$ cat src/rtl/ysyx_210238_lsu_ua_pkg.sv
// Shared LSU definitions: ls_info bit indices, size codes,
// FSM encodings and the latched request bundle.
package ysyx_210238_lsu_ua_pkg;

  localparam int LS_LB  = 10;
  localparam int LS_LBU = 9;
  localparam int LS_LD  = 8;
  localparam int LS_LH  = 7;
  localparam int LS_LHU = 6;
  localparam int LS_LW  = 5;
  localparam int LS_LWU = 4;
  localparam int LS_SB  = 3;
  localparam int LS_SD  = 2;
  localparam int LS_SH  = 1;
  localparam int LS_SW  = 0;

  localparam logic [2:0] SZ_B = 3'd0;
  localparam logic [2:0] SZ_H = 3'd1;
  localparam logic [2:0] SZ_W = 3'd2;
  localparam logic [2:0] SZ_D = 3'd3;

  localparam logic [2:0] ST_IDLE = 3'd0;
  localparam logic [2:0] ST_REQ0 = 3'd1;
  localparam logic [2:0] ST_REQ1 = 3'd2;
  localparam logic [2:0] ST_DONE = 3'd3;
  localparam logic [2:0] ST_ERR  = 3'd4;

  typedef struct packed {
    logic        wr;
    logic [10:0] info;
    logic [63:0] wdata;
  } ls_req_t;

  function automatic logic [2:0] size_of(input logic [10:0] info);
    logic [2:0] s;
    s = SZ_B;
    if (info[LS_LH] | info[LS_LHU] | info[LS_SH])
      s = SZ_H;
    else if (info[LS_LW] | info[LS_LWU] | info[LS_SW])
      s = SZ_W;
    else if (info[LS_LD] | info[LS_SD])
      s = SZ_D;
    return s;
  endfunction

  function automatic logic [3:0] nbytes_of(input logic [2:0] sz);
    return 4'd1 << sz;
  endfunction

endpackage

$ cat src/rtl/ysyx_210238_lsu_ua_align.sv
// Byte-lane alignment: per-beat store strobes/data and
// load merge across two beats with sign/zero extension.
module ysyx_210238_lsu_ua_align
  import ysyx_210238_lsu_ua_pkg::*;
(
  input  logic [10:0] info,
  input  logic [2:0]  off,
  input  logic        hi,
  input  logic [63:0] wdata,
  input  logic [63:0] lo_data,
  input  logic [63:0] hi_data,
  output logic [7:0]  wstrb,
  output logic [63:0] beat_wdata,
  output logic [63:0] ld_data
);

  logic [3:0]   nb;
  logic [5:0]   sh;
  logic [15:0]  m16;
  logic [15:0]  strb16;
  logic [127:0] wd128;
  logic [63:0]  raw;

  assign nb     = nbytes_of(size_of(info));
  assign sh     = {off, 3'b000};
  assign m16    = (16'h1 << nb) - 16'h1;
  assign strb16 = m16 << off;
  assign wd128  = {64'h0, wdata} << sh;

  // Upper half of each 128-bit view is what spills into the second beat
  assign wstrb      = hi ? strb16[15:8] : strb16[7:0];
  assign beat_wdata = hi ? wd128[127:64] : wd128[63:0];
  assign raw        = 64'({hi_data, lo_data} >> sh);

  always_comb begin
    ld_data = raw;
    unique case (1'b1)
      info[LS_LB]:  ld_data = {{56{raw[7]}}, raw[7:0]};
      info[LS_LBU]: ld_data = {56'h0, raw[7:0]};
      info[LS_LH]:  ld_data = {{48{raw[15]}}, raw[15:0]};
      info[LS_LHU]: ld_data = {48'h0, raw[15:0]};
      info[LS_LW]:  ld_data = {{32{raw[31]}}, raw[31:0]};
      info[LS_LWU]: ld_data = {32'h0, raw[31:0]};
      default:      ld_data = raw;
    endcase
  end

endmodule

$ cat src/rtl/ysyx_210238_lsu_ua.sv
// MEM-stage load/store unit with 8-byte boundary splitting
// or misalign trapping, stalling upstream via o_hold.
module ysyx_210238_lsu_ua
  import ysyx_210238_lsu_ua_pkg::*;
#(
  parameter int ADDR_W         = 64,
  parameter bit MISALIGN_SPLIT = 1'b1
) (
  input  logic              clk,
  input  logic              rst_n,
  input  logic              i_mem_read,
  input  logic              i_mem_write,
  input  logic [ADDR_W-1:0] i_mem_addr,
  input  logic [63:0]       i_mem_wdata,
  input  logic [10:0]       i_ls_info,
  input  logic [63:0]       i_rd_data,
  input  logic [4:0]        i_rd_addr,
  input  logic              i_rd_wen,
  output logic              o_ram_valid,
  input  logic              i_ram_ready,
  output logic [ADDR_W-1:0] o_ram_addr,
  output logic              o_ram_wen,
  output logic [63:0]       o_ram_wdata,
  output logic [7:0]        o_ram_wstrb,
  output logic [2:0]        o_ram_size,
  input  logic [63:0]       i_ram_rdata,
  output logic [63:0]       o_rd_data,
  output logic [4:0]        o_rd_addr,
  output logic              o_rd_wen,
  output logic              o_mem_read,
  output logic [63:0]       o_mem_rdata,
  output logic              o_misalign,
  output logic              o_hold
);

  localparam logic [ADDR_W-1:0] BEAT = ADDR_W'(8);

  logic [2:0]        state;
  logic [ADDR_W-1:0] addr_q;
  ls_req_t           req_q;
  logic [63:0]       buf0;
  logic [63:0]       rdata_q;

  logic        cen;
  logic        nat_in;
  logic [3:0]  nb_in;
  logic [3:0]  nb_q;
  logic        cross_q;
  logic        hi;
  logic        valid;
  logic [63:0] lo_data;
  logic [63:0] hi_data;
  logic [63:0] ld_data;

  assign cen     = (i_mem_read | i_mem_write) & (|i_ls_info);
  assign nb_in   = nbytes_of(size_of(i_ls_info));
  assign nat_in  = ({1'b0, i_mem_addr[2:0]} & (nb_in - 4'd1)) == 4'd0;
  assign nb_q    = nbytes_of(size_of(req_q.info));
  assign cross_q = ({1'b0, addr_q[2:0]} + nb_q) > 4'd8;
  assign hi      = state == ST_REQ1;
  assign valid   = (state == ST_REQ0) | hi;

  // Beat 0 is taken live when it is also the last beat
  assign lo_data = hi ? buf0 : i_ram_rdata;
  assign hi_data = hi ? i_ram_rdata : 64'h0;

  ysyx_210238_lsu_ua_align u_align (
    .info       (req_q.info),
    .off        (addr_q[2:0]),
    .hi         (hi),
    .wdata      (req_q.wdata),
    .lo_data    (lo_data),
    .hi_data    (hi_data),
    .wstrb      (o_ram_wstrb),
    .beat_wdata (o_ram_wdata),
    .ld_data    (ld_data)
  );

  always_ff @(posedge clk) begin
    if (!rst_n) begin
      state   <= ST_IDLE;
      addr_q  <= '0;
      req_q   <= '0;
      buf0    <= '0;
      rdata_q <= '0;
    end else begin
      case (state)
        ST_IDLE: if (cen) begin
          addr_q <= i_mem_addr;
          req_q  <= '{wr: i_mem_write,
                      info: i_ls_info,
                      wdata: i_mem_wdata};
          state  <= (!nat_in && !MISALIGN_SPLIT) ?
                    ST_ERR : ST_REQ0;
        end
        ST_REQ0: if (i_ram_ready) begin
          buf0 <= i_ram_rdata;
          if (cross_q) begin
            state <= ST_REQ1;
          end else begin
            state <= ST_DONE;
            if (!req_q.wr) rdata_q <= ld_data;
          end
        end
        ST_REQ1: if (i_ram_ready) begin
          state <= ST_DONE;
          if (!req_q.wr) rdata_q <= ld_data;
        end
        default: state <= ST_IDLE;
      endcase
    end
  end

  assign o_ram_valid = valid;
  assign o_ram_addr  = {addr_q[ADDR_W-1:3], 3'b000} +
                       (hi ? BEAT : '0);
  assign o_ram_wen   = valid & req_q.wr;
  assign o_ram_size  = cross_q ? SZ_D : size_of(req_q.info);
  assign o_rd_data   = i_rd_data;
  assign o_rd_addr   = i_rd_addr;
  assign o_mem_read  = i_mem_read;
  assign o_mem_rdata = rdata_q;
  assign o_misalign  = state == ST_ERR;
  assign o_hold      = cen & (state != ST_DONE) &
                       (state != ST_ERR);

  always_comb begin
    o_rd_wen = i_rd_wen;
    if (state == ST_ERR)
      o_rd_wen = 1'b0;
    else if (i_mem_write && (|i_ls_info))
      o_rd_wen = 1'b0;
    else if (i_mem_read && (|i_ls_info))
      o_rd_wen = state == ST_DONE;
  end

endmodule

$ cat config.mk
export PLATFORM = ihp-sg13g2
export DESIGN_NAME = ysyx_210238_lsu_ua
export DESIGN_NICKNAME = d
export VERILOG_FILES = /design/src/rtl/ysyx_210238_lsu_ua_pkg.sv /design/src/rtl/ysyx_210238_lsu_ua_align.sv /design/src/rtl/ysyx_210238_lsu_ua.sv
export SDC_FILE = /design/constraint.sdc
export NUM_CORES = 1
export LEC_CHECK = 0
export ABC_AREA = 1
export BUFFER_PORTS_ARGS = -buffer_cell sg13g2_buf_2
export CORE_UTILIZATION = 55
export CTS_CLUSTER_SIZE = 8
export DETAILED_ROUTE_END_ITERATION = 16
export GPL_TIMING_DRIVEN = 0
export PLACE_DENSITY = 0.83
export SLEW_MARGIN = 20
export SYNTH_ARGS = -nofsm -noshare
export SYNTH_HDL_FRONTEND = slang
export SYNTH_SLANG_ARGS = --single-unit
$ cat constraint.sdc
create_clock -name clk -period 3.2 [get_ports clk]
set_clock_uncertainty 0.15 [all_clocks]
set_input_delay 0.32 -clock clk [delete_from_list [all_inputs] [get_ports clk]]
set_output_delay 0.32 -clock clk [all_outputs]
set_load 0.005 [all_outputs]
==> metrics.yaml <==
status: "finished, violations left"
violations: "setup timing"
grt-ovfl-total: 0
nNetsFinal: 4060
drive_above_1_share: 0.170
critPathCaptureType: "output port"
worst_pin_slew_ns: 0.353
finalSetupTns_ns: -1.31
dpl.hpwl_um: 109000
grt_pass1_wl_um: 182000
yosys.area.top_type_share: 0.389
power_leakage_nw: 1280
detail-route-antenna-nets: 0
slew_headroom: 0.859
synth_ff_type: "dfrbpq_1"
wirelength_metal2_um: 51200
drt_first_iter_violations: 3458
grt_max_degree: 9
crit_required_ns: 2.73
fin_cells: 3787
dr.pass1.iters: 5
yosys-top-cells-area: "dfrbpq_1 (39%), o21ai_1 (15%), a21oi_1 (10%), nand2_1 (9.2%), buf_1 (6.5%)"
vias_per_cell: 6.59
dr_wl_metal3_um: 54700
maxSlewViolCount: 0
die-width_um: 283
clock_path_buffers: 3
fmax_mhz: 298
antenna_found_initial: 0
postPlaceCellArea_mm2: 0.0417
hold_ws_ns: 0.0621
setup_violations: 16
cts.sinks: 269
crit_fanout: 4
rsz0062_at_grt: "true"
period_minus_slack_ns: 3.35
cts_tree: "built"
drv_fanout: 0
routed.top_layer: "Metal5"
dpl.cell_count: 3681
vdd_drop_max_mv: 7.15
io_pins: 556
ys_warn_count: 1
synth_seq_area_share: 0.389
start_util: 0.556
placement.io_buffers: 480
syn_inst: 2720
yosysMostFrequentCell: "o21ai_1"
hold_viol: 0
grt_usage: 0.202
route.detailed.drc: 0
syn_avg_cell_area_um2: 12.4
cts_buffers: 43
vias: 24900
arrival_ns: 2.88
clk_pin_slew_ns: 0.03
yosysTopAreaCell: "dfrbpq_1"
root_buffer: "buf_8"
wl_per_cell_um: 34.3
routed_wl_um: 130000
fin_ws_ns: -0.155
num_rows: 65
synth_common_cells: "o21ai_1 (544), nand2_1 (430), a21oi_1 (384)"
hold_path_class: "input port to register"
synthDistinctLibCells: 32
n_tap_cell: 0
crit_type: "register to output port"
grt_pass1_vias: 23400
dieArea_mm2: 0.0801
gp_routability_congestion: 0.701
drv_cap: 0
power_density_mw_per_mm2: 267
htree_levels: 3
final_cell_area_mm2: 0.0445
area_growth_pct: 31.4
cts_hold_buf: 0
core-area_mm2: 0.0609
startpoint_type: "register"
power_mw: 11.9
clock_latency_ns: 0.31
die_y_um: 283
min_period_over_period: 1.05
antenna_cells: 0
ys_ff_latch: 269
dr_wl_metal4_um: 21500
netlist_area_mm2: 0.0339
==> worst max-delay path, stage by stage (launching register included) <==
cell and delay (ns):
dfrbpq_2 0.21, inv_8 0.03, nand3_1 0.08, buf_4 0.10, nor3_2 0.08, nand4_1 0.13
buf_4 0.11, nor3_2 0.08, nand4_1 0.11, buf_4 0.11, nor3_2 0.08, buf_1 0.09
nand4_1 0.09, buf_4 0.11, nor3_2 0.09, nand4_1 0.11, buf_4 0.12, nor3_2 0.09
nand3_1 0.11, buf_4 0.12, nor3_2 0.13, nand3_1 0.12, xnor2_1 0.16, buf_2 0.12
==> placed cells by master (no fill, tap or decap), types with 30 or more instances in the layout <==
master    Yosys  routed
nand2_1     430     419
xnor2_1      45      45
a21oi_1     384     379
nor3_1       42      32
o21ai_1     544     544
buf_1       303     514
buf_2         1     522
buf_16        1      40
tiehi         1     269
nand3_1     124     124
nor2_1      111     106
dfrbpq_1    269     267
nand2b_1     30      30
a221oi_1     34      34
inv_1       264     262
==> kinds of logic (layout without fill, tap and decap cells) <==
family,Yosys count,in the layout,share of synthesized area
AOI/OAI and AO/OA,996,996,0.275
xor gates and xnor gates,45,45,0.0193
buffers and inverters,577,1372,0.113
DFF,269,269,0.389
muxes,20,20,0.0107
other,2,274,0.000429
and+or+nand+nor,811,811,0.193
==> worst paths after layout <==
check	cells past startpoint	from	endpoint	slack (ns)
setup reg to reg	24	state[0]	o_mem_rdata[49]	0.24
setup / recovery	23	state[0]	o_ram_addr[61]	-0.15
hold reg to reg	2	req_q[68]	req_q[68]	0.14
hold / removal	3	i_mem_wdata[54]	req_q[54]	0.06
==> cell type report <==
cell class / count / area [um^2]
buffer: 309 / 2310
clock buffer: 50 / 2050
fill: 3014 / 16400
inverter: 265 / 1460
multi-input combinational: 1872 / 17000
sequential: 269 / 13200
tie: 274 / 1990
timing repair buffer: 748 / 6500
==> registers in the layout, indices dropped and copies added, names as in the netlist <==
name / flops
addr_q: 64
state: 2
buf0: 64
req_q: 75
o_mem_rdata: 64
==> metal layers <==
layer	GRT usage	vias up
Metal4	0.0691	292
Metal1	-	11100
Metal5	0.00802	-
Metal3	0.310	2349
Metal2	0.440	11200
==> report_power, final <==
part           internal (mW)  total, mW  switching [mW]
Clock                   2.04       3.12            1.08
Sequential              5.13       5.31           0.179
Combinational           1.15       3.47            2.32
Total                   8.32       11.9            3.59
==> stage by stage <==
stage | utilization | worst slack, ns
global placement | 0.660 | -0.105
floorplan | - | 0.329
finish | 0.731 | -0.155
detailed placement | 0.685 | -0.459
CTS | 0.726 | -0.213
global route | 0.731 | -0.373
==> what timing repair did <==
| item | 4_1_cts | 5_1_grt |
|---|---|---|
| gates resized for setup | 50 | 58 |
| pin swaps | 17 | 38 |
| setup buffers | 40 | 29 |
| hold endpoints to repair | 0 | 0 |
| setup endpoints to repair | 117 | 157 |
No activity file was read; power rests on OpenSTA's default activity.
